This design was run with a modified .lib file in place of the original IHP SG13G2 PDK's. Gate delays, capacitances and power were changed (see the excerpt below), so these are not the results of the original IHP SG13G2. The PDK's .lef, .gds and wire RC files are unchanged.

===== config.mk =====
export PLATFORM = ihp-sg13g2
export DESIGN_NAME = io_stream_fifo
export DESIGN_NICKNAME = d
export VERILOG_FILES = /design/src/rtl/io_stream_fifo_pkg.sv /design/src/rtl/io_stream_fifo_ram.sv /design/src/rtl/io_stream_fifo.sv
export SDC_FILE = /design/constraint.sdc
export NUM_CORES = 1
export LEC_CHECK = 0
export BUFFER_PORTS_ARGS = -buffer_cell sg13g2_buf_2
export CAP_MARGIN = 20
export CORE_ASPECT_RATIO = 0.6
export CORE_MARGIN = 24
export CORE_UTILIZATION = 58
export DETAILED_ROUTE_END_ITERATION = 10
export LIB_FILES = /design/modified/sg13g2_stdcell_typ_1p20V_25C.lib
export PLACE_DENSITY = 0.78
export SLEW_MARGIN = 20
export SYNTH_ARGS = -nofsm -noshare
export SYNTH_HDL_FRONTEND = slang
export SYNTH_SLANG_ARGS = --single-unit

===== constraint.sdc =====
create_clock -name clk -period 1.71 [get_ports clk]
set_input_delay 0.0855 -clock clk [delete_from_list [all_inputs] [get_ports clk]]
set_output_delay 0.0855 -clock clk [all_outputs]
set_load 0.02 [all_outputs]

===== src/rtl/io_stream_fifo_pkg.sv =====
// Shared I/O buffering constants: FIFO read-mode selectors and the default
// word width/depth used for the cpu input and output streams.
package io_stream_fifo_pkg;
  localparam int FWFT_OFF      = 0;
  localparam int FWFT_ON       = 1;
  localparam int IO_DATA_WIDTH = 16;
  localparam int IO_DEPTH      = 8;
endpackage


===== src/rtl/io_stream_fifo_ram.sv =====
// FIFO storage array: one synchronous write port, one asynchronous read port.
// Contents are deliberately not reset.
module io_stream_fifo_ram #(
  parameter int DATA_WIDTH = 16,
  parameter int DEPTH      = 8
) (
  input  logic                         clk,
  input  logic                         we,
  input  logic [$clog2(DEPTH)-1:0]     waddr,
  input  logic [DATA_WIDTH-1:0]        wdata,
  input  logic [$clog2(DEPTH)-1:0]     raddr,
  output logic [DATA_WIDTH-1:0]        rdata
);
  logic [DATA_WIDTH-1:0] mem [DEPTH];

  always_ff @(posedge clk) begin
    if (we) mem[waddr] <= wdata;
  end

  assign rdata = mem[raddr];
endmodule


===== src/rtl/io_stream_fifo.sv =====
// Synchronous I/O stream FIFO with occupancy flags, sticky overflow/underflow
// errors and a registered or first-word-fall-through read side.
module io_stream_fifo
  import io_stream_fifo_pkg::*;
#(
  parameter int DATA_WIDTH = IO_DATA_WIDTH,
  parameter int DEPTH      = IO_DEPTH,
  parameter int AF_LEVEL   = 6,
  parameter int AE_LEVEL   = 2,
  parameter int FWFT       = FWFT_OFF
) (
  input  logic                      clk,
  input  logic                      rst_n,
  input  logic                      clr,
  input  logic                      wr_en,
  input  logic [DATA_WIDTH-1:0]     wr_data,
  input  logic                      rd_en,
  output logic [DATA_WIDTH-1:0]     rd_data,
  output logic                      rd_valid,
  output logic                      full,
  output logic                      empty,
  output logic                      almost_full,
  output logic                      almost_empty,
  output logic [$clog2(DEPTH):0]    count,
  output logic                      overflow,
  output logic                      underflow
);
  localparam int PTR_W = $clog2(DEPTH);
  localparam int CNT_W = PTR_W + 1;

  if ((DEPTH < 2) || ((DEPTH & (DEPTH - 1)) != 0)) begin : g_bad_depth
    $error("io_stream_fifo: DEPTH must be a power of 2 and >= 2");
  end
  if (AF_LEVEL > DEPTH) begin : g_bad_af
    $error("io_stream_fifo: AF_LEVEL exceeds DEPTH");
  end
  if (AE_LEVEL >= DEPTH) begin : g_bad_ae
    $error("io_stream_fifo: AE_LEVEL must be below DEPTH");
  end

  logic [PTR_W:0]          wr_ptr, rd_ptr;
  logic [CNT_W-1:0]        count_q;
  logic                    overflow_q, underflow_q;
  logic [DATA_WIDTH-1:0]   ram_rdata;
  logic [DATA_WIDTH-1:0]   rd_data_p1;
  logic                    vld_p1;
  logic                    push, pop;

  io_stream_fifo_ram #(
    .DATA_WIDTH (DATA_WIDTH),
    .DEPTH      (DEPTH)
  ) u_ram (
    .clk   (clk),
    .we    (push),
    .waddr (wr_ptr[PTR_W-1:0]),
    .wdata (wr_data),
    .raddr (rd_ptr[PTR_W-1:0]),
    .rdata (ram_rdata)
  );

  // Flags come only from registered pointers/count, never from wr_en/rd_en.
  assign empty        = (wr_ptr == rd_ptr);
  assign full         = (wr_ptr[PTR_W] != rd_ptr[PTR_W]) &&
                        (wr_ptr[PTR_W-1:0] == rd_ptr[PTR_W-1:0]);
  assign almost_full  = (count_q >= CNT_W'(AF_LEVEL));
  assign almost_empty = (count_q <= CNT_W'(AE_LEVEL));
  assign count        = count_q;
  assign overflow     = overflow_q;
  assign underflow    = underflow_q;

  assign pop  = rd_en & ~empty & ~clr;
  assign push = wr_en & (~full | pop) & ~clr;

  always_ff @(posedge clk or negedge rst_n) begin
    if (!rst_n) begin
      wr_ptr      <= '0;
      rd_ptr      <= '0;
      count_q     <= '0;
      overflow_q  <= 1'b0;
      underflow_q <= 1'b0;
      vld_p1      <= 1'b0;
      rd_data_p1  <= '0;
    end else if (clr) begin
      wr_ptr      <= '0;
      rd_ptr      <= '0;
      count_q     <= '0;
      overflow_q  <= 1'b0;
      underflow_q <= 1'b0;
      vld_p1      <= 1'b0;
    end else begin
      if (push) wr_ptr <= wr_ptr + (PTR_W+1)'(1);
      if (pop)  rd_ptr <= rd_ptr + (PTR_W+1)'(1);
      count_q     <= count_q + CNT_W'(push) - CNT_W'(pop);
      overflow_q  <= overflow_q | (wr_en & ~push);
      underflow_q <= underflow_q | (rd_en & ~pop);
      // Output register stage: word leaves storage on the popping edge.
      vld_p1 <= pop;
      if (pop) rd_data_p1 <= ram_rdata;
    end
  end

  assign rd_data  = (FWFT != FWFT_OFF) ? ram_rdata : rd_data_p1;
  assign rd_valid = (FWFT != FWFT_OFF) ? ~empty    : vld_p1;
endmodule


===== ihp-sg13g2_excerpts/config.mk =====
# From ihp-sg13g2/config.mk (excerpt)
# A value set with ?= is a default, which the design's own settings replace.
export DONT_USE_CELLS += \
sg13g2_lgcp_1 \
sg13g2_sighold \
sg13g2_slgcp_1 \
sg13g2_dfrbp_2
export MIN_ROUTING_LAYER    ?= Metal2
export MAX_ROUTING_LAYER    ?= Metal5

===== ihp-sg13g2_excerpts/tech.lef =====
# From ihp-sg13g2/lef/sg13g2_tech.lef (excerpt)
LAYER Metal1
  TYPE ROUTING ;
  DIRECTION HORIZONTAL ;
  PITCH 0.42 ;
  WIDTH 0.16 ;
END Metal1
LAYER Metal2
  TYPE ROUTING ;
  DIRECTION VERTICAL ;
  PITCH 0.48 ;
  WIDTH 0.20 ;
END Metal2
LAYER Metal3
  TYPE ROUTING ;
  DIRECTION HORIZONTAL ;
  PITCH 0.42 ;
  WIDTH 0.20 ;
END Metal3
LAYER Metal4
  TYPE ROUTING ;
  DIRECTION VERTICAL ;
  PITCH 0.48 ;
  WIDTH 0.20 ;
END Metal4
LAYER Metal5
  TYPE ROUTING ;
  DIRECTION HORIZONTAL ;
  PITCH 0.42 ;
  WIDTH 0.20 ;
END Metal5
# From ihp-sg13g2/lef/sg13g2_stdcell.lef (excerpt)
SITE CoreSite
  CLASS CORE ;
  SIZE 0.48 BY 3.78 ;
END CoreSite

===== ihp-sg13g2_excerpts/setRC.tcl =====
# From ihp-sg13g2/setRC.tcl (excerpt)
# Resistance in kohm and capacitance in pF, per um of wire. Final timing uses extracted values instead.
set_layer_rc -layer Metal2 -resistance 2.53519E-03 -capacitance 1.69121E-04
set_layer_rc -layer Metal3 -resistance 1.54329E-03 -capacitance 1.82832E-04
set_layer_rc -layer Metal4 -resistance 6.31424E-04 -capacitance 1.66454E-04
set_layer_rc -layer Metal5 -resistance 6.84051E-04 -capacitance 8.57431E-05
set_wire_rc -signal -resistance 2.07259E-03 -capacitance 1.73072E-04
set_wire_rc -clock -resistance 2.48603E-03 -capacitance 1.44812E-04

===== ihp-sg13g2_excerpts/modified/cells.lib =====
/* modified .lib (not the original values) */
/* An excerpt, not the whole library; the values are the modified ones that the flow read. It holds,
   for a selection of cell families, the type with the most total area after synthesis (run 1). Some
   cells of the worst setup path after layout (run 1) are included. Some of that path's arcs have
   their delay table, with only the index points near the path's slews and loads. Of an arc's
   conditions, only those that set its delay on the path are kept. Further tables are examples, with
   their first few index points only. Everything else is left out. */
/* /design/modified/sg13g2_stdcell_typ_1p20V_25C.lib (modified) */
library (sg13g2_stdcell_typ_1p20V_25C) {
  delay_model : table_lookup;
  capacitive_load_unit (1,pf);
  leakage_power_unit : "1pW";
  time_unit : "1ns";
  voltage_unit : "1V";
  nom_voltage : 1.2;
  power_lut_template (POWER_7x7ds1) {
    variable_1 : input_transition_time;
    variable_2 : total_output_net_capacitance;
  }
  lu_table_template (TIMING_DELAY_7x7ds1) {
    variable_1 : input_net_transition;
    variable_2 : total_output_net_capacitance;
  }
  power_lut_template (passive_POWER_7x1ds1) {
    variable_1 : input_transition_time;
  }
  cell (sg13g2_a21oi_1) {
    area : 9.072;
    cell_leakage_power : 87.0025;
    pin (Y) {
      direction : "output";
      function : "!((A1*A2)+B1)";
      max_capacitance : 0.3;
      timing () {
        related_pin : "A1";
        timing_sense : negative_unate;
        timing_type : combinational;
        cell_rise (TIMING_DELAY_7x7ds1) {
          index_1 ("0.0186, 0.0966");
          index_2 ("0.001, 0.0234");
          values ( \
            "0.0652052, 0.248397", \
            "0.10098, 0.293515" \
          );
        }
      }
    }
    pin (A1) {
      direction : "input";
      capacitance : 0.00268239;
      rise_capacitance : 0.00265747;
      fall_capacitance : 0.00270731;
    }
    pin (A2) {
      direction : "input";
      capacitance : 0.00271405;
      rise_capacitance : 0.00275528;
      fall_capacitance : 0.00267281;
    }
    pin (B1) {
      direction : "input";
      capacitance : 0.00256168;
      rise_capacitance : 0.00262443;
      fall_capacitance : 0.00249893;
    }
  }
  cell (sg13g2_and2_1) {
    area : 9.072;
    cell_leakage_power : 170.636;
    pin (X) {
      direction : "output";
      function : "(A*B)";
      max_capacitance : 0.3;
      timing () {
        related_pin : "A";
        timing_sense : positive_unate;
        timing_type : combinational;
        cell_rise (TIMING_DELAY_7x7ds1) {
          index_1 ("0.0186, 0.0966");
          index_2 ("0.001, 0.0234, 0.039");
          values ( \
            "0.0928165, 0.189115, 0.250299", \
            "0.137882, 0.235543, 0.296621" \
          );
        }
      }
    }
    pin (A) {
      direction : "input";
      capacitance : 0.0021866;
      rise_capacitance : 0.00218816;
      fall_capacitance : 0.00218504;
    }
    pin (B) {
      direction : "input";
      capacitance : 0.00218106;
      rise_capacitance : 0.00222697;
      fall_capacitance : 0.00213516;
    }
  }
  cell (sg13g2_buf_1) {
    area : 7.2576;
    cell_leakage_power : 67.2934;
    pin (X) {
      direction : "output";
      function : "A";
      max_capacitance : 0.3;
      internal_power () {
        related_pin : "A";
        rise_power (POWER_7x7ds1) {
          index_1 ("0.0186, 0.0966");
          index_2 ("0.001, 0.0234");
          values ( \
            "0.00531441, 0.00569571", \
            "0.00506204, 0.00537457" \
          );
        }
      }
    }
    pin (A) {
      direction : "input";
      capacitance : 0.00183335;
      rise_capacitance : 0.00185711;
      fall_capacitance : 0.00180958;
    }
  }
  cell (sg13g2_buf_2) {
    area : 9.072;
    pin (X) {
      direction : "output";
      function : "A";
      max_capacitance : 0.6;
      timing () {
        related_pin : "A";
        timing_sense : positive_unate;
        timing_type : combinational;
        cell_rise (TIMING_DELAY_7x7ds1) {
          index_1 ("0.0186, 0.0966");
          index_2 ("0.001, 0.0468");
          values ( \
            "0.0527042, 0.11863", \
            "0.0878979, 0.15484" \
          );
        }
        cell_fall (TIMING_DELAY_7x7ds1) {
          index_1 ("0.0966, 0.174");
          index_2 ("0.001, 0.0468");
          values ( \
            "0.091489, 0.15054", \
            "0.113911, 0.174753" \
          );
        }
      }
    }
    pin (A) {
      direction : "input";
      capacitance : 0.0021216;
      rise_capacitance : 0.00215703;
      fall_capacitance : 0.00208617;
    }
  }
  cell (sg13g2_dfrbpq_1) {
    area : 48.9888;
    cell_leakage_power : 418.623;
    pin (Q) {
      direction : "output";
      function : "IQ";
      max_capacitance : 0.3;
      timing () {
        related_pin : "CLK";
        timing_sense : non_unate;
        timing_type : rising_edge;
        cell_rise (TIMING_DELAY_7x7ds1) {
          index_1 ("0.0186, 0.0966");
          index_2 ("0.001, 0.0234, 0.039");
          values ( \
            "0.198516, 0.281376, 0.336387", \
            "0.246231, 0.329822, 0.38498" \
          );
        }
      }
    }
    pin (CLK) {
      direction : "input";
      capacitance : 0.00285277;
      rise_capacitance : 0.00305843;
      fall_capacitance : 0.00261283;
      internal_power () {
        rise_power (passive_POWER_7x1ds1) {
          index_1 ("0.0186, 0.0966");
          values ( \
            "0.0101631, 0.00980766" \
          );
        }
      }
    }
    pin (D) {
      direction : "input";
      capacitance : 0.00146221;
      rise_capacitance : 0.00145182;
      fall_capacitance : 0.00147261;
    }
    pin (RESET_B) {
      direction : "input";
      capacitance : 0.00523926;
      rise_capacitance : 0.00524949;
      fall_capacitance : 0.00523073;
    }
    ff (IQ,IQN) {
      clear : "RESET_B'";
      clocked_on : "CLK";
      next_state : "D";
    }
  }
  cell (sg13g2_inv_1) {
    area : 5.4432;
    cell_leakage_power : 64.2633;
    pin (Y) {
      direction : "output";
      function : "!(A)";
      max_capacitance : 0.3;
      timing () {
        related_pin : "A";
        timing_sense : negative_unate;
        timing_type : combinational;
        cell_rise (TIMING_DELAY_7x7ds1) {
          index_1 ("0.0186, 0.0966, 0.174");
          index_2 ("0.001, 0.0234");
          values ( \
            "0.0287906, 0.118856", \
            "0.0557668, 0.178331", \
            "0.069243, 0.225442" \
          );
        }
      }
    }
    pin (A) {
      direction : "input";
      capacitance : 0.00252336;
      rise_capacitance : 0.0025689;
      fall_capacitance : 0.00247782;
    }
  }
  cell (sg13g2_mux2_1) {
    area : 18.144;
    cell_leakage_power : 209.388;
    pin (X) {
      direction : "output";
      function : "(!S*A0)+(S*A1)";
      max_capacitance : 0.3;
      timing () {
        related_pin : "S";
        timing_sense : negative_unate;
        timing_type : combinational;
        when : "(A0 * !A1)";
        cell_fall (TIMING_DELAY_7x7ds1) {
          index_1 ("0.0186, 0.0966");
          index_2 ("0.001, 0.0234");
          values ( \
            "0.160784, 0.237433", \
            "0.199511, 0.276077" \
          );
        }
      }
      internal_power () {
        related_pin : "S";
        rise_power (POWER_7x7ds1) {
          index_1 ("0.0186, 0.0966");
          index_2 ("0.001, 0.0234");
          values ( \
            "0.0119813, 0.0124837", \
            "0.0118608, 0.0123377" \
          );
        }
      }
    }
    pin (A0) {
      direction : "input";
      capacitance : 0.00225225;
      rise_capacitance : 0.00228664;
      fall_capacitance : 0.00221784;
    }
    pin (A1) {
      direction : "input";
      capacitance : 0.00233653;
      rise_capacitance : 0.00237079;
      fall_capacitance : 0.00230228;
    }
    pin (S) {
      direction : "input";
      capacitance : 0.00409075;
      rise_capacitance : 0.00412824;
      fall_capacitance : 0.00405326;
    }
  }
  cell (sg13g2_nand2_1) {
    area : 7.2576;
    cell_leakage_power : 57.6844;
    pin (Y) {
      direction : "output";
      function : "!(A*B)";
      max_capacitance : 0.3;
    }
    pin (A) {
      direction : "input";
      capacitance : 0.00317452;
      rise_capacitance : 0.0032204;
      fall_capacitance : 0.00312864;
    }
    pin (B) {
      direction : "input";
      capacitance : 0.00327593;
      rise_capacitance : 0.00340563;
      fall_capacitance : 0.00314622;
    }
  }
  cell (sg13g2_nand4_1) {
    area : 10.8864;
    pin (Y) {
      direction : "output";
      function : "!(A*B*C*D)";
      max_capacitance : 0.3;
      timing () {
        related_pin : "B";
        timing_sense : negative_unate;
        timing_type : combinational;
        cell_fall (TIMING_DELAY_7x7ds1) {
          index_1 ("0.0186, 0.0966");
          index_2 ("0.001, 0.0234");
          values ( \
            "0.0633886, 0.221786", \
            "0.086423, 0.25029" \
          );
        }
      }
    }
    pin (A) {
      direction : "input";
      capacitance : 0.00315813;
      rise_capacitance : 0.00319272;
      fall_capacitance : 0.00312354;
    }
    pin (B) {
      direction : "input";
      capacitance : 0.00331137;
      rise_capacitance : 0.00341768;
      fall_capacitance : 0.00320506;
    }
    pin (C) {
      direction : "input";
      capacitance : 0.00333198;
      rise_capacitance : 0.00345226;
      fall_capacitance : 0.00321169;
    }
    pin (D) {
      direction : "input";
      capacitance : 0.00329927;
      rise_capacitance : 0.0034334;
      fall_capacitance : 0.00316516;
    }
  }
  cell (sg13g2_nor2b_1) {
    area : 9.072;
    cell_leakage_power : 92.4832;
    pin (Y) {
      direction : "output";
      function : "!(A+!B_N)";
      max_capacitance : 0.3;
      timing () {
        related_pin : "A";
        timing_sense : negative_unate;
        timing_type : combinational;
        cell_rise (TIMING_DELAY_7x7ds1) {
          index_1 ("0.0186, 0.0966, 0.174");
          index_2 ("0.001, 0.0234");
          values ( \
            "0.0360284, 0.17145", \
            "0.0594192, 0.207427", \
            "0.0720286, 0.241538" \
          );
        }
      }
    }
    pin (A) {
      direction : "input";
      capacitance : 0.00324506;
      rise_capacitance : 0.00332709;
      fall_capacitance : 0.00316303;
    }
    pin (B_N) {
      direction : "input";
      capacitance : 0.00251518;
      rise_capacitance : 0.0025487;
      fall_capacitance : 0.00248167;
    }
  }
  cell (sg13g2_o21ai_1) {
    area : 9.072;
    cell_leakage_power : 120.308;
    pin (Y) {
      direction : "output";
      function : "!((A1+A2)*B1)";
      max_capacitance : 0.3;
      timing () {
        related_pin : "A2";
        timing_sense : negative_unate;
        timing_type : combinational;
        cell_rise (TIMING_DELAY_7x7ds1) {
          index_1 ("0.0186, 0.0966, 0.174");
          index_2 ("0.001, 0.0234");
          values ( \
            "0.0853863, 0.315891", \
            "0.12833, 0.367908", \
            "0.158471, 0.418721" \
          );
        }
      }
    }
    pin (A1) {
      direction : "input";
      capacitance : 0.00340527;
      rise_capacitance : 0.00349882;
      fall_capacitance : 0.00331171;
    }
    pin (A2) {
      direction : "input";
      capacitance : 0.00337401;
      rise_capacitance : 0.00356282;
      fall_capacitance : 0.0031852;
    }
    pin (B1) {
      direction : "input";
      capacitance : 0.00324173;
      rise_capacitance : 0.00333262;
      fall_capacitance : 0.00315084;
    }
  }
  cell (sg13g2_or4_1) {
    area : 14.5152;
    cell_leakage_power : 130.314;
    pin (X) {
      direction : "output";
      function : "(A+B+C+D)";
      max_capacitance : 0.3;
      timing () {
        related_pin : "A";
        timing_sense : positive_unate;
        timing_type : combinational;
        cell_rise (TIMING_DELAY_7x7ds1) {
          index_1 ("0.0186, 0.0966, 0.174");
          index_2 ("0.001, 0.0234");
          values ( \
            "0.060795, 0.123472", \
            "0.099567, 0.162106", \
            "0.126359, 0.19001" \
          );
        }
      }
    }
    pin (A) {
      direction : "input";
      capacitance : 0.00292427;
      rise_capacitance : 0.00293915;
      fall_capacitance : 0.00290939;
    }
    pin (B) {
      direction : "input";
      capacitance : 0.00282178;
      rise_capacitance : 0.00286144;
      fall_capacitance : 0.00278213;
    }
    pin (C) {
      direction : "input";
      capacitance : 0.00278476;
      rise_capacitance : 0.00284237;
      fall_capacitance : 0.00272716;
    }
    pin (D) {
      direction : "input";
      capacitance : 0.00269199;
      rise_capacitance : 0.00280982;
      fall_capacitance : 0.00257415;
    }
  }
  cell (sg13g2_tiehi) {
    area : 7.2576;
    cell_leakage_power : 42.3883;
    pin (L_HI) {
      direction : "output";
      function : "1";
    }
  }
  cell (sg13g2_xnor2_1) {
    area : 14.5152;
    cell_leakage_power : 122.703;
    pin (Y) {
      direction : "output";
      function : "!(A^B)";
      max_capacitance : 0.3;
    }
    pin (A) {
      direction : "input";
      capacitance : 0.00500339;
      rise_capacitance : 0.00503293;
      fall_capacitance : 0.00497385;
    }
    pin (B) {
      direction : "input";
      capacitance : 0.0045286;
      rise_capacitance : 0.00454755;
      fall_capacitance : 0.00450964;
    }
  }
  cell (sg13g2_xor2_1) {
    area : 14.5152;
    pin (X) {
      direction : "output";
      function : "(A^B)";
      max_capacitance : 0.3;
      timing () {
        related_pin : "A";
        timing_sense : positive_unate;
        timing_type : combinational;
        when : "!B";
        cell_rise (TIMING_DELAY_7x7ds1) {
          index_1 ("0.0966, 0.174, 0.3294");
          index_2 ("0.001, 0.0234");
          values ( \
            "0.11305, 0.251502", \
            "0.138956, 0.276751", \
            "0.177147, 0.314185" \
          );
        }
      }
    }
    pin (A) {
      direction : "input";
      capacitance : 0.00511329;
      rise_capacitance : 0.00517415;
      fall_capacitance : 0.00505242;
    }
    pin (B) {
      direction : "input";
      capacitance : 0.00457069;
      rise_capacitance : 0.00464293;
      fall_capacitance : 0.00449846;
    }
  }
}

# results with the modified .lib
[Word-level counts from Yosys, hierarchy flattened]
Memories as Yosys holds them, arrays and structs flattened. A register that Yosys moved wholly into a read port is not among the register bits.
Cells that the tools add are included.
Operators by class
  $add $sub $neg: 4
  reduce and logical (&&, ||, !) cells: 5
  equal/unequal tests: 3
  order comparisons: 2
  bitwise gates (word level): 14
  mux-type cells: 10
Operators by type and width (number)
  4-bit 2-to-1 mux: 5
  4-bit by 1-bit adder with 4-bit output, second input constant: 2
  1-bit bitwise AND: 6
  1-bit 2-to-1 mux: 5
  1-bit inverter: 5
  4-bit by 1-bit adder with 4-bit output: 1
  4-bit == test: 1
  4-bit by 3-bit greater-or-equal comparator with 1-bit output, second input constant: 1
  4-bit by 2-bit <= comparator with 1-bit output, second input constant: 1
  2-bit nonzero test: 2
  4-bit by 1-bit subtractor with 4-bit output: 1
  3-bit == test: 1
  1-bit bitwise OR: 3
  2-bit AND reduction: 1
  1-bit logical AND: 1
  1-bit logical NOT: 1
  1-bit inequality test: 1
Storage, ports and cells
  bits in writable memories: 128
  logic and storage cells: 45
  memories: 1
  register bits: 15
Memory list
  u_ram.mem: words 8, width 16, read ports 1, clocked after memory_dff 1, wr ports 1, line io_stream_fifo_ram.sv:14  | logic [DATA_WIDTH-1:0] mem [DEPTH];

[Longest topological paths before layout]
Gate-level depths: netlist (run 1).
  depth after elaboration: 11
  depth in mapped cells: 9
  depth with buffers taken out: 5

[Modules after synthesis]
From an unflattened synthesis (run 1), not the netlist that was laid out.
Unflattened totals
  cell total of the unflattened synthesis: 489
  area total of the unflattened synthesis: 13437.4 um2
Modules (own cells, without submodules)
  io_stream_fifo_ram: instances 1, area each 10752.1 um2, sequential area each 6270.6 um2, cells an instance 356
  io_stream_fifo: instances 1, area each 2685.3 um2, sequential area each 1518.7 um2, cells an instance 133

[Worst setup path before layout (run 1)]
OpenSTA, ideal clock, no wires.
  kind: register to register
  start: reg rd_ptr[2]
  end: mem u_ram.mem[3][10]
  stages on the path, launching flop included: 10
  buffers on the path: 4
  arrival: 1.306 ns
  period minus slack after synthesis: 1.463 ns
  data required time: 1.553 ns
  path slack: 0.247 ns
  cell sequence: dfrbpq_1 > buf_16 > xnor2_1 > nand4_1 > buf_4 > o21ai_1 > or4_1 > buf_8 > buf_16 > mux2_1
On the way
  word-level cells in the longest chain between the ends: 9
  elaborated cells on any way between the ends: 12
  classes of those cells: 2 x eq/ne; 2 x mux; 7 x bitwise; 1 x reduce/logical
Ends and longest elaborated chain
  start, declared: line io_stream_fifo.sv:41  | logic [PTR_W:0] wr_ptr, rd_ptr;
  start signal, assigned: line io_stream_fifo.sv:92  | if (pop) rd_ptr <= rd_ptr + (PTR_W+1)'(1);
  4-bit == test: line io_stream_fifo.sv:62  | assign empty = (wr_ptr == rd_ptr);
  1-bit inverter
  1-bit bitwise AND (2 in a row): line io_stream_fifo.sv:71  | assign pop = rd_en & ~empty & ~clr;
  1-bit bitwise OR *: line io_stream_fifo.sv:72  | assign push = wr_en & (~full | pop) & ~clr;
  1-bit bitwise AND * (2 in a row): line io_stream_fifo.sv:72
  1-bit 2-to-1 mux *: line io_stream_fifo_ram.sv:17  | if (we) mem[waddr] <= wdata;
  1-bit 2-to-1 mux (implied by the code) *: line io_stream_fifo_ram.sv:17
  end, declared: line io_stream_fifo_ram.sv:14
Every way passes the cells marked *; elsewhere a longest branch is shown, timed or not.

[Worst setup path after layout (run 1)]
  start: reg wr_ptr[3]
  end: mem u_ram.mem[7][5]
On the way
  word-level cells in the longest chain between the ends: 9
  elaborated cells on any way between the ends: 12
  classes of those cells: 2 x eq/ne; 2 x mux; 7 x bitwise; 1 x reduce/logical
Ends and longest elaborated chain
  start, declared: line io_stream_fifo.sv:41
  start signal, assigned: line io_stream_fifo.sv:91  | if (push) wr_ptr <= wr_ptr + (PTR_W+1)'(1);
  4-bit == test: line io_stream_fifo.sv:62
  1-bit inverter
  1-bit bitwise AND (2 in a row): line io_stream_fifo.sv:71
  1-bit bitwise OR *: line io_stream_fifo.sv:72
  1-bit bitwise AND * (2 in a row): line io_stream_fifo.sv:72
  1-bit 2-to-1 mux *: line io_stream_fifo_ram.sv:17
  1-bit 2-to-1 mux (implied by the code) *: line io_stream_fifo_ram.sv:17
Marked as above.

[Cells and area after synthesis (run 1), for the excerpt's cell types]
Cells by type
  dfrbpq_1: number 159, total area 7789.2 um2
  mux2_1: number 133, total area 2413.2 um2
  buf_1: number 35, total area 254.0 um2
  o21ai_1: number 24, total area 217.7 um2
  nor2b_1: number 22, total area 199.6 um2
  a21oi_1: number 18, total area 163.3 um2
  nand2_1: number 17, total area 123.4 um2
  buf_2: number 13, total area 117.9 um2
  xnor2_1: number 8, total area 116.1 um2
  xor2_1: number 4, total area 58.1 um2
  and2_1: number 6, total area 54.4 um2
  nand4_1: number 5, total area 54.4 um2
  inv_1: number 6, total area 32.7 um2
  or4_1: number 1, total area 14.5 um2
  tiehi: number 1, total area 7.3 um2
  types not in the excerpt (16): number 86, total area 1925.0 um2
  total: number 538, total area 13540.8 um2

[Worst setup path after layout (run 1), arc by arc]
With extracted wires. A load is pins plus wire; the timer also models wire resistance, so a delay can differ from the table's value at that load.
Launch
  kind: register to register
  launch clock arrival: 0.3141 ns
Arcs
  dfrbpq_1: pins CLK -> Q, edges rise -> rise, input wire delay 0.0000 ns, slew at the input 0.0229 ns, fanout 4, load capacitance 0.0238 pF, arc delay 0.2853 ns
  xor2_1: pins A -> X, edges rise -> rise, input wire delay 0.0004 ns, slew at the input 0.1304 ns, fanout 1, load capacitance 0.0074 pF, arc delay 0.1635 ns
  nand4_1: pins B -> Y, edges rise -> fall, input wire delay 0.0001 ns, slew at the input 0.0963 ns, fanout 1, load capacitance 0.0057 pF, arc delay 0.1204 ns
  buf_2: pins A -> X, edges fall -> fall, input wire delay 0.0001 ns, slew at the input 0.0974 ns, fanout 4, load capacitance 0.0197 pF, arc delay 0.1157 ns
  buf_1: pins A -> X, edges fall -> fall, input wire delay 0.0004 ns, slew at the input 0.0411 ns, fanout 2, load capacitance 0.0090 pF, arc delay 0.0771 ns
  o21ai_1: pins A2 -> Y, edges fall -> rise, input wire delay 0.0001 ns, slew at the input 0.0351 ns, fanout 2, load capacitance 0.0077 pF, arc delay 0.1637 ns
  buf_4: pins A -> X, edges rise -> rise, input wire delay 0.0001 ns, slew at the input 0.1651 ns, fanout 7, load capacitance 0.0552 pF, arc delay 0.1734 ns
  buf_2: pins A -> X, edges rise -> rise, input wire delay 0.0010 ns, slew at the input 0.0691 ns, fanout 6, load capacitance 0.0434 pF, arc delay 0.1365 ns
  mux2_1: pins S -> X, edges rise -> fall, input wire delay 0.0011 ns, slew at the input 0.0916 ns, fanout 1, load capacitance 0.0065 pF, arc delay 0.2159 ns
At the end point
  arrival: 1.7688 ns
  data required time: 1.8684 ns
  path slack: 0.0996 ns

# results with the modified .lib
==> summary.md, run 1 <==
| Metric | Value |
|---|---|
| Outcome | complete, but fails checks |
| Failing checks | max-fanout violations |
| Chip Height | 166 um |
| Die footprint | 40,800 um2 |
| Global-route wire length before repair | 36,700 um |
| PwrDens | 697 nW/um2 |
| Slew @ Worst Pin | about 370 ps |
| Comb pwr share | 0.161 |
| TritonCTS Buffers | 49 |
| Routed Metal3 length | 10,800 um |
| Gpl congestion | between 0.4 and 0.5 |
| Total gr overflow | 0 |
| Vias in the first global route | between 5,000 and 6,000 |
| Clock Latency Late Sink | approximately 320 ps |
| Final setup vio count | 0 |
| Worst Path Required | 1870 ps |
| VDD IR max | 26.5 mV |
| Via density | 6.01 |
| Crit path largest cell delay | 290 ps |
| Placeable Area | 22,300 um2 |
| Unique masters post-synth | 31 |
| Synthesis-to-finish area growth | 20.4% |
| CTS H-tree depth | 5 |
| Initial detailed-routing violation count | 215 |
| CTS tree | done |
| Max Freq | 621 MHz |
| Clk_skew | approximately 5.6 ps |
| CP startpoint | wr_ptr[3]$_DFFE_PN0P_ |
| Initial antenna violation count | 0 |
| Placed Cells | 714 |
| Most common cell in the netlist | dfrbpq_1 |
| Total GRT Usage | 0.0771 |
| CP max stage cell | dfrbpq_1 |
| Row cnt | 30 |
| Post-Route WL | ~23,000 um |
| Worst flop-to-flop path endpoint | u_ram.mem[7][5]$_DFFE_PP_ |
| NumNets Final | 798 |
| Max Slew Vio Count | 0 |
| Metal4 routed WL | 417 um |
| Leakage power | ~370 nW |
| Routed len/inst | 30.0 um |
| Final ANT Viol Nets | 0 |
| Clock Tree Root | buf_8 |
| Final Instance Area | about 16,000 um2 |
| Clock group share of total power | 0.329 |
| Syn_area_per_cell | 25.2 um2 |
| R2R Setup Slk | around 100 ps |
| Setup crit end kind | register |
| Pin count of the biggest net entering global routing | 17 |
| Synth top area share | 0.575 |
| Crit path capture | u_ram.mem[7][5]$_DFFE_PP_ |
| Post-layout util | 0.731 |
| Hold WS | 36.0 ps |
| Tap cells | 0 |
| Switch Pwr | 0.00211 W |
| I/O Buffers | 47 |
| RSZ-0062 raised after global routing | false |
| Top cell type by total area after synthesis | dfrbpq_1 |
| Slew margin rel. | 0.854 |
| Int Power | 0.00925 W |
| Dominant cells by area after synthesis | dfrbpq_1, mux2_1, mux4_1 |
| Die width | 245 um |
| Final hold violations | 0 |
| FF-to-FF Start | wr_ptr[3]$_DFFE_PN0P_ |
| Initial DRT Pass Iterations | 4 |
| Synth top cells by count | dfrbpq_1, mux2_1, buf_1, mux4_1, o21ai_1 |
| R2R depth | 8 |
| Max_cap viols | 0 |
| Initial Utilization | 0.607 |
| Final min period | 1610 ps |
| Post-synthesis register bit count | 159 |
| Worst Path Arrival | 1770 ps |
| Clock transition at the registers of the reported paths | 20 ps |
| # IOs | 48 |
| Share of layout cells above drive strength 1 | 0.156 |
| Sequential share of the synthesized area | 0.575 |
| Mapped Area | between 10,000 and 15,000 um2 |
| Switching fraction of total power | 0.186 |
| Dpl cell area | 14,700 um2 |
| CTS Sinks | 159 |
| Post-route DRC | 0 |
| Max-fanout violation count | 1 |
| Top_reg_cell synth | dfrbpq_1 |
| Most common cell on crit path | buf_2 |
| Post-Layout Cell Count | 776 |
| Number of diodes | 0 |
| Synthesis warning total | 1 |
| CP cell instances | xor2_1 -> nand4_1 -> buf_2 -> buf_1 -> o21ai_1 -> buf_4 -> buf_2 -> mux2_1 |
| Via Count | roughly 4,700 |
| CP Launch Type | register |
| Routed length on Metal2 | 12,100 um |
| Clock Tree Buf Depth | 3 |
| Critical path class | reg2reg |
| Worst Hold Class | in2reg |
| Synth Instances | 538 |
| Seq pwr share | 0.511 |
| Critical path fanouts, max | 7 |
| DP Wirelength | 16,900 um |
| Tcrit/Tclk final | 0.942 |
-- worst min-delay path by stage --
stage                           start                          to  slack, ps  cells past startpoint
after floorplan                 rst_n          count[0]$_DFF_PN0_        210                      0
after global placement          rst_n          overflow$_DFF_PN0_        340                      1
after detailed placement        rst_n         underflow$_DFF_PN0_        340                      1
after CTS                  wr_data[6]   u_ram.mem[4][6]$_DFFE_PP_         20                      2
after global routing      wr_data[14]  u_ram.mem[1][14]$_DFFE_PP_         20                      2
final                     wr_data[11]  u_ram.mem[0][11]$_DFFE_PP_         40                      2
-- cells by family after synthesis --
| family | Yosys count | share of synthesized area |
|---|---|---|
| other | 1 | 0.000536 |
| and+or+nand+nor | 88 | 0.0567 |
| muxes | 165 | 0.268 |
| AOI/OAI and AO/OA | 46 | 0.0318 |
| xor gates and xnor gates | 12 | 0.0129 |
| DFF | 159 | 0.575 |
| buffers and inverters | 67 | 0.0547 |
-- sequential cells by signal, summed over array words and instances (netlist names) --
register   cells
count          4
overflow       1
rd_data       16
rd_ptr         4
rd_valid       1
u_ram.mem    128
underflow      1
wr_ptr         4
-- power groups by stage --
stage	combinational, W	clock, W	sequential [W]
2_1_floorplan	0.00134	0	0.00584
5_1_grt	0.00198	0.00393	0.00587
4_1_cts	0.00182	0.00375	0.00581
3_5_place_dp	0.00180	0	0.00583
3_3_place_gp	0.00177	0	0.00581
6_report	0.00183	0.00373	0.00580
-- placed cells by master (no fill, tap or decap), drive strengths merged, types with 5 or more instances in the layout --
cell / n
buf: 171
dfrbpq: 159
mux2: 133
tiehi: 128
mux4: 32
o21ai: 24
nor2b: 22
nor2: 18
a21oi: 18
nand2: 17
xnor2: 8
inv: 6
and2: 6
nand4: 5
nand3: 5
-- routing by layer --
layer	global-route usage	up-vias	share of wire
Metal3	0.129	87	0.46
Metal5	0	-	0
Metal2	0.183	2155	0.52
Metal4	0.00231	0	0.018
Metal1	-	2423	-
-- metrics by stage --
| step | worst slack [ps] | TNS (ps) | power [W] |
|---|---|---|---|
| 2_1_floorplan | 247 | 0 | 0.00718 |
| 3_3_place_gp | -15.5 | -15.5 | 0.00758 |
| 3_5_place_dp | -26.8 | -47.7 | 0.00764 |
| 4_1_cts | 13.4 | 0 | 0.0114 |
| 5_1_grt | 3.58 | 0 | 0.0118 |
| 6_report | 99.6 | 0 | 0.0114 |
-- critical path, delay by kind of cell, from the launching register on --
kind,cells,cell delay [ps]
buf+inv,4,510
flops,1,290
mux,1,220
xor+xnor,1,160
compound gates,1,160
simple gates,1,120
-- final cells by class --
type / instances / area [um2]
sequential: 159 / 7790
fill: 902 / 6010
multi-input combinational: 311 / 5010
clock buffer: 50 / 1520
timing repair buffer: 122 / 1030
tie: 128 / 929
inverter: 6 / 32.7
-- what timing repair did --
item,4_1_cts,5_1_grt
resized for setup,3,11
setup buffers,3,8
endpoints found under the setup margin,28,77
endpoints found under the hold margin,4,0
pin swaps,2,4
hold buffers,1,0
(Power assumes the default switching activity.)
==> run 2, diff against run 1 <==
Settings changed: ABC_AREA from default to 1, PLACE_DENSITY 0.78 to 0.77.
# results with the modified .lib
==> run 2 against run 1 <==
  * Critical path type unchanged
  * Non-clock buffer count is 41 higher
  * Global-route usage is 0.86 points higher
  * Synthesized cell count is 54% higher
  * Clock-buffer cell count stayed put
  * The run still ends with max-fanout violations unresolved
==> summary.md, run 2 <==
| Metric | Value |
|---|---|
| NumNets Final | 1,139 |
| CP top delay family | simple AND/OR/NAND/NOR gates |
| Max_cap viols | 0 |
| Clk_skew | 5.48 ps |
| Tcrit/Tclk final | 0.935 |
| Slew @ Worst Pin | 383 ps |
| TritonCTS Buffers | a little under 50 |
| Synthesis-to-finish area growth | 21.4% |
| Synth top cells by count | dfrbpq_1, nor2_1, a21oi_1, inv_1, o21ai_1 |
| Slew margin rel. | 0.847 |
| Register Area | between 7000 and 8000 um2 |
| Chip Height | 170 um |
| Max Slew Vio Count | 0 |
| Initial DRT Pass Iterations | 4 |
| Via Count | 6,206 |
| CP cell instances | xnor2_1 -> nor2b_2 -> nand3_1 -> and2_2 -> nand2_2 -> nor3_2 -> buf_2 -> buf_2 -> nor2_2 -> a21oi_2 |
| Dominant cells by area after synthesis | dfrbpq_1, a21oi_1, a21oi_2 |
| Synth top area share | 0.545 |
| Dpl cell area | 15,600 um2 |
| Comb pwr share | 0.157 |
| Initial Utilization | 0.602 |
| Final setup vio count | 0 |
| Switching fraction of total power | 0.210 |
| R2R Setup Slk | about 110 ps |
| PwrDens | 659 nW/um2 |
| # IOs | 48 |
| CTS H-tree depth | 5 |
| Final min period | ~1600 ps |
| Total GRT Usage | 0.0857 |
| FF-to-FF Start | rd_ptr[2]$_DFFE_PN0P_ |
| Clock transition at the registers of the reported paths | about 20 ps |
| Failing checks | max-fanout violations |
| Initial detailed-routing violation count | 346 |
| Clock Tree Buf Depth | 3 |
| Synth Instances | 831 |
| Final ANT Viol Nets | 0 |
| Seq pwr share | 0.514 |
| Top cell type by total area after synthesis | dfrbpq_1 |
| Most common cell in the netlist | dfrbpq_1 |
| Int Power | 0.00903 W |
| Clock Tree Root | buf_8 |
| Placeable Area | 23,700 um2 |
| Most common cell on crit path | buf_2 |
| Setup crit end kind | register |
| GRT Metal2 Usage | 0.207 |
| Die footprint | 42,500 um2 |
| Vias in the first global route | 6,415 |
| Worst Path Buf+Inv | 2 |
| Global-route wire length before repair | between 40,000 and 50,000 um |
| Pwr Total | 0.0114 W |
| Worst flop-to-flop path endpoint | u_ram.mem[1][11]$_DFFE_PP_ |
| Max-fanout violation count | 1 |
| Worst Hold Class | in2async |
| Pin count of the biggest net entering global routing | 17 |
| # fillers | 1,061 |
| Area of the multi-input gates | 5270 um2 |
| Post-route DRC | 0 |
| Unique masters post-synth | 30 |
| Most common cell after layout, fill and taps aside | dfrbpq_1 |
| Clock Latency Late Sink | around 310 ps |
| Crit path largest cell delay | 250 ps |
| Max Freq | 626 MHz |
| Critical path fanouts, max | 8 |
| R2R depth | 10 |
| Critical path class | reg2reg |
| Busiest grt layer | Metal2 |
| Number of diodes | 0 |
| Max reg flops | 128 |
| Initial antenna violation count | 0 |
| Clock group share of total power | 0.329 |
| Post-synthesis register bit count | 159 |
| I/O Buffers | 47 |
| Mapped Area | 14,300 um2 |
| Via density | 5.56 |
| Top_reg_cell synth | dfrbpq_1 |
| Die width | 251 um |
| Tap cells | 0 |
| Final Instance Area | between 15,000 and 20,000 um2 |
| Worst Path Arrival | 1740 ps |
| WP depth | 10 |
| VDD IR max | 13.4 mV |
| Leakage power | about 380 nW |
| Total gr overflow | 0 |
| Post-Route WL | 27,200 um |
| DP Wirelength | between 15,000 and 20,000 um |
| Synthesis warning total | 1 |
| Gpl congestion | 0.450 |
| Metal3 Usage GRT | 0.143 |
| Final hold violations | 0 |
| Share of layout cells above drive strength 1 | 0.214 |
| Sequential share of the synthesized area | 0.545 |
| CTS tree | done |
| Syn_area_per_cell | 17.2 um2 |
| Most frequent cells in the layout | dfrbpq_1, tiehi, nor2_1 |
| Metal4 usage in global routing | 0 |
| Post-layout util | 0.731 |
| Worst Path Required | 1850 ps |
| CTS Sinks | 159 |
| CP Launch Type | register |
| Switch Pwr | 0.00240 W |
| Routed len/inst | 24.3 um |
| Row cnt | 31 |
| Largest Register | u_ram.mem |
| Outcome | complete, but fails checks |
| CP max stage cell | dfrbpq_1 |
==> run 2: cell types whose count changed after synthesis, sizes merged, moves of 7 or more <==
cell,change
nand2b,+17
nand2,+21
nor2,+119
a21oi,+141
nor3,+7
mux2,-115
a21o,+15
o21ai,+54
nand3,+24
mux4,-32
nor2b,-11
buf,-7
inv,+78
==> run 2: cell families after synthesis <==
logic type / after synthesis / share of synthesized area
AO/OA/AOI/OAI: 254 / 0.188
AND/OR/NAND/NOR: 254 / 0.151
flip-flops: 159 / 0.545
buffers and inverters: 138 / 0.0857
multiplexers: 18 / 0.0229
XOR/XNOR: 7 / 0.00711
other: 1 / 0.000508
==> run 2: what timing repair did <==
item	in CTS	in global routing
hold buffers	2	0
gates resized for setup	1	13
hold endpoints to repair	3	0
endpoints found under the setup margin	12	76
setup buffers	8	10
pin swaps	2	4
==> run 2: power by group through the flow <==
stage / Clock (W) / Combinational, W / Sequential [W]
after global routing: 0.00396 / 0.00200 / 0.00594
after global placement: 0 / 0.00174 / 0.00590
after detailed placement: 0 / 0.00178 / 0.00591
after CTS: 0.00376 / 0.00180 / 0.00588
final: 0.00376 / 0.00180 / 0.00588
after floorplan: 0 / 0.00118 / 0.00594
==> run 2: worst max path at each step <==
stage,startpoint,endpoint,slack [ps]
4_1_cts,rd_ptr[2]$_DFFE_PN0P_,u_ram.mem[6][8]$_DFFE_PP_,8
6_report,rd_ptr[2]$_DFFE_PN0P_,u_ram.mem[1][11]$_DFFE_PP_,110
3_5_place_dp,rd_ptr[2]$_DFFE_PN0P_,u_ram.mem[7][6]$_DFFE_PP_,-6
5_1_grt,rd_ptr[2]$_DFFE_PN0P_,u_ram.mem[2][12]$_DFFE_PP_,-5
3_3_place_gp,wr_ptr[3]$_DFFE_PN0P_,u_ram.mem[1][1]$_DFFE_PP_,70
2_1_floorplan,rd_ptr[2]$_DFFE_PN0P_,u_ram.mem[1][10]$_DFFE_PP_,280
==> run 2: stage by stage <==
| stage | instances | setup WS (ps) | hold slack, ps | TNS (ps) |
|---|---|---|---|---|
| 2_1_floorplan | 958 | 277 | 209 | 0 |
| 3_3_place_gp | 1048 | 67.6 | 298 | 0 |
| 5_1_grt | 1117 | -4.52 | 27.6 | -4.52 |
| 4_1_cts | 1108 | 7.54 | 33.6 | 0 |
| 6_report | 1117 | 112 | 53.3 | 0 |
| 3_5_place_dp | 1048 | -5.73 | 299 | -5.73 |
==> run 2: final cells by class <==
type	instances	share of cell area
flip-flops and latches	159	0.449
clock buffers	50	0.0875
inverters	84	0.0266
repair buffers	163	0.0795
multi-input cells	533	0.304
tie cells	128	0.0535
==> run 2: routing by layer <==
metal | vias to the layer above | wire length (um)
Metal1 | 3303 | -
Metal2 | 2770 | 14100
Metal3 | 131 | 12300
Metal4 | 2 | 731
Metal5 | - | 36
==> run 3, diff against run 2 <==
Clock period 1.71 ns to 1.9 ns, I/O delays scaled along.
# results with the modified .lib
==> run 3 against run 2 <==
  * The run still ends with max-fanout violations unresolved
  * Sequential share of layout area grew 0.34 points
  * Clock power shrank 9.8%
  * Critical path depth is 1 lower
  * Fmax down 8.6%
  * Combinational power decreased by 11%
  * Cell count is 1.1% lower
  * Worst setup slack better by 39 ps
==> summary.md, run 3 (synthesis results as in run 2) <==
| Metric | Value |
|---|---|
| R2R depth | 9 |
| Die width | 251 um |
| Fin Setup TNS | 0 ps |
| Routed Metal3 length | ~12,000 um |
| Vias in the first global route | 6,467 |
| Placeable Area | 23,700 um2 |
| Largest Register | u_ram.mem |
| Global-route wire length before repair | 42,500 um |
| Max Slew Vio Count | 0 |
| Final setup vio count | 0 |
| TritonCTS Buffers | 49 |
| CTS Sinks | 159 |
| CP Launch Type | register |
| Post-route DRC | 0 |
| CTS H-tree depth | 5 |
| Routed length on Metal2 | 13,800 um |
| Clock Latency Late Sink | 310 ps |
| Max reg flops | between 100 and 150 |
| Initial antenna violation count | 0 |
| Most common cell after layout, fill and taps aside | dfrbpq_1 |
| Critical path fanouts, max | 8 |
| RSZ-0062 raised after global routing | false |
| Failing checks | max-fanout violations |
| Via density | ~5.6 |
| Worst Path Arrival | 1910 ps |
| # IOs | 48 |
| Tap cells | 0 |
| Total GRT Usage | 0.0854 |
| Clock transition at the registers of the reported paths | 20 ps |
| Top Layer Used | Metal5 |
| FF-to-FF Start | rd_ptr[2]$_DFFE_PN0P_ |
| Gpl congestion | 0.452 |
| Most frequent cells in the layout | dfrbpq_1, tiehi, nor2_1 |
| CP startpoint | rd_ptr[2]$_DFFE_PN0P_ |
| Clk_skew | 3.66 ps |
| Setup crit end kind | register |
| DP Wirelength | 19,800 um |
| R2R Setup Slk | ~150 ps |
| Final ANT Viol Nets | 0 |
| Max-fanout violation count | 1 |
| Initial detailed-routing violation count | about 320 |
| Pin count of the biggest net entering global routing | 17 |
| Crit path capture | rd_data[3]$_DFFE_PN0P_ |
| I/O Buffers | 47 |
| Leakage power | 393 nW |
| Outcome | complete, but fails checks |
| Slew margin rel. | 0.859 |
| Metal4 routed WL | 452 um |
| Post-Layout Cell Count | 1,105 |
| Worst flop-to-flop path endpoint | rd_data[3]$_DFFE_PN0P_ |
| Tcrit/Tclk final | 0.921 |
| VDD IR max | 6.25 mV |
| Worst Path Required | 2060 ps |
| Share of layout cells above drive strength 1 | 0.207 |
| Final min period | 1750 ps |
| Critical path class | reg2reg |
| Total gr overflow | 0 |
| Die footprint | 42,500 um2 |
| Initial Utilization | 0.602 |
| CTS tree | done |
| Initial DRT Pass Iterations | 4 |
| Max Freq | approximately 570 MHz |
| Clock Tree Root | buf_8 |
| Final hold violations | 0 |
| Slew @ Worst Pin | 353 ps |
| Max_cap viols | 0 |
| Clock Tree Buf Depth | 3 |
| NumNets Final | 1,127 |
| # fillers | approximately 1,000 |
| Placed Cells | 1,038 |
| Row cnt | 31 |
| Routed len/inst | 24.2 um |
| Number of diodes | 0 |
| PwrDens | 598 nW/um2 |
| Post-Route WL | ~27,000 um |
| Chip Height | 170 um |
| Worst Hold Class | in2reg |
| Synthesis-to-finish area growth | 20.5% |
| Via Count | 6,160 |
run 3: how the worst min path moves through the flow:
stage	cells past startpoint	slack (ps)	startpoint	to
floorplan	0	220	rst_n	count[0]$_DFF_PN0_
global placement	2	300	clr	wr_ptr[3]$_DFFE_PN0P_
detailed placement	2	300	clr	wr_ptr[3]$_DFFE_PN0P_
CTS	3	9	rd_en	rd_ptr[2]$_DFFE_PN0P_
global route	3	7	rd_en	rd_ptr[2]$_DFFE_PN0P_
finish	3	20	rd_en	rd_ptr[2]$_DFFE_PN0P_
run 3: metrics by stage:
stage / worst slack [ps] / total power, W / utilization / area, um2 / hold WS (ps)
3_5_place_dp: 71.5 / 0.00693 / 0.654 / 15500 / 299
5_1_grt: 6.81 / 0.0107 / 0.725 / 17200 / 7.23
6_report: 151 / 0.0103 / 0.725 / 17200 / 20.4
4_1_cts: 61.1 / 0.0103 / 0.719 / 17100 / 9.44
2_1_floorplan: 467 / 0.00641 / - / 15200 / 218
3_3_place_gp: 141 / 0.00687 / 0.654 / 15500 / 302
run 3: cell type report:
cell class	count	area, um2	area share
clock buffer	50	1520	0.0882
timing repair buffer	151	1240	0.0721
tie	128	929	0.0540
inverter	84	463	0.0269
multi-input combinational	533	5280	0.307
sequential	159	7790	0.452
run 3: critical path, cell delays in order, from the launching register on:
cell,delay (ps)
dfrbpq_1,250
buf_1,190
buf_1,190
buf_2,170
buf_1,180
a21oi_1,140
o21ai_1,80
a21o_1,200
nand3_1,80
mux2_1,140
run 3: repair_timing:
| action | CTS | global route |
|---|---|---|
| setup endpoints to repair | 0 | 69 |
| hold endpoints to repair | 2 | 0 |
| setup buffers | 0 | 16 |
| gates resized for setup | 0 | 9 |
| hold buffers | 1 | 0 |
run 3: power breakdown:
| part | total, W | switching [W] | internal (W) |
|---|---|---|---|
| registers | 0.00530 | 0.000280 | 0.00502 |
| clock network | 0.00339 | 0.00106 | 0.00233 |
| logic | 0.00161 | 0.000836 | 0.000779 |
run 3: layer usage:
layer / track usage / vias up
Metal1: - / 3277
Metal5: 0 / -
Metal3: 0.148 / 84
Metal2: 0.199 / 2797
Metal4: 0 / 2
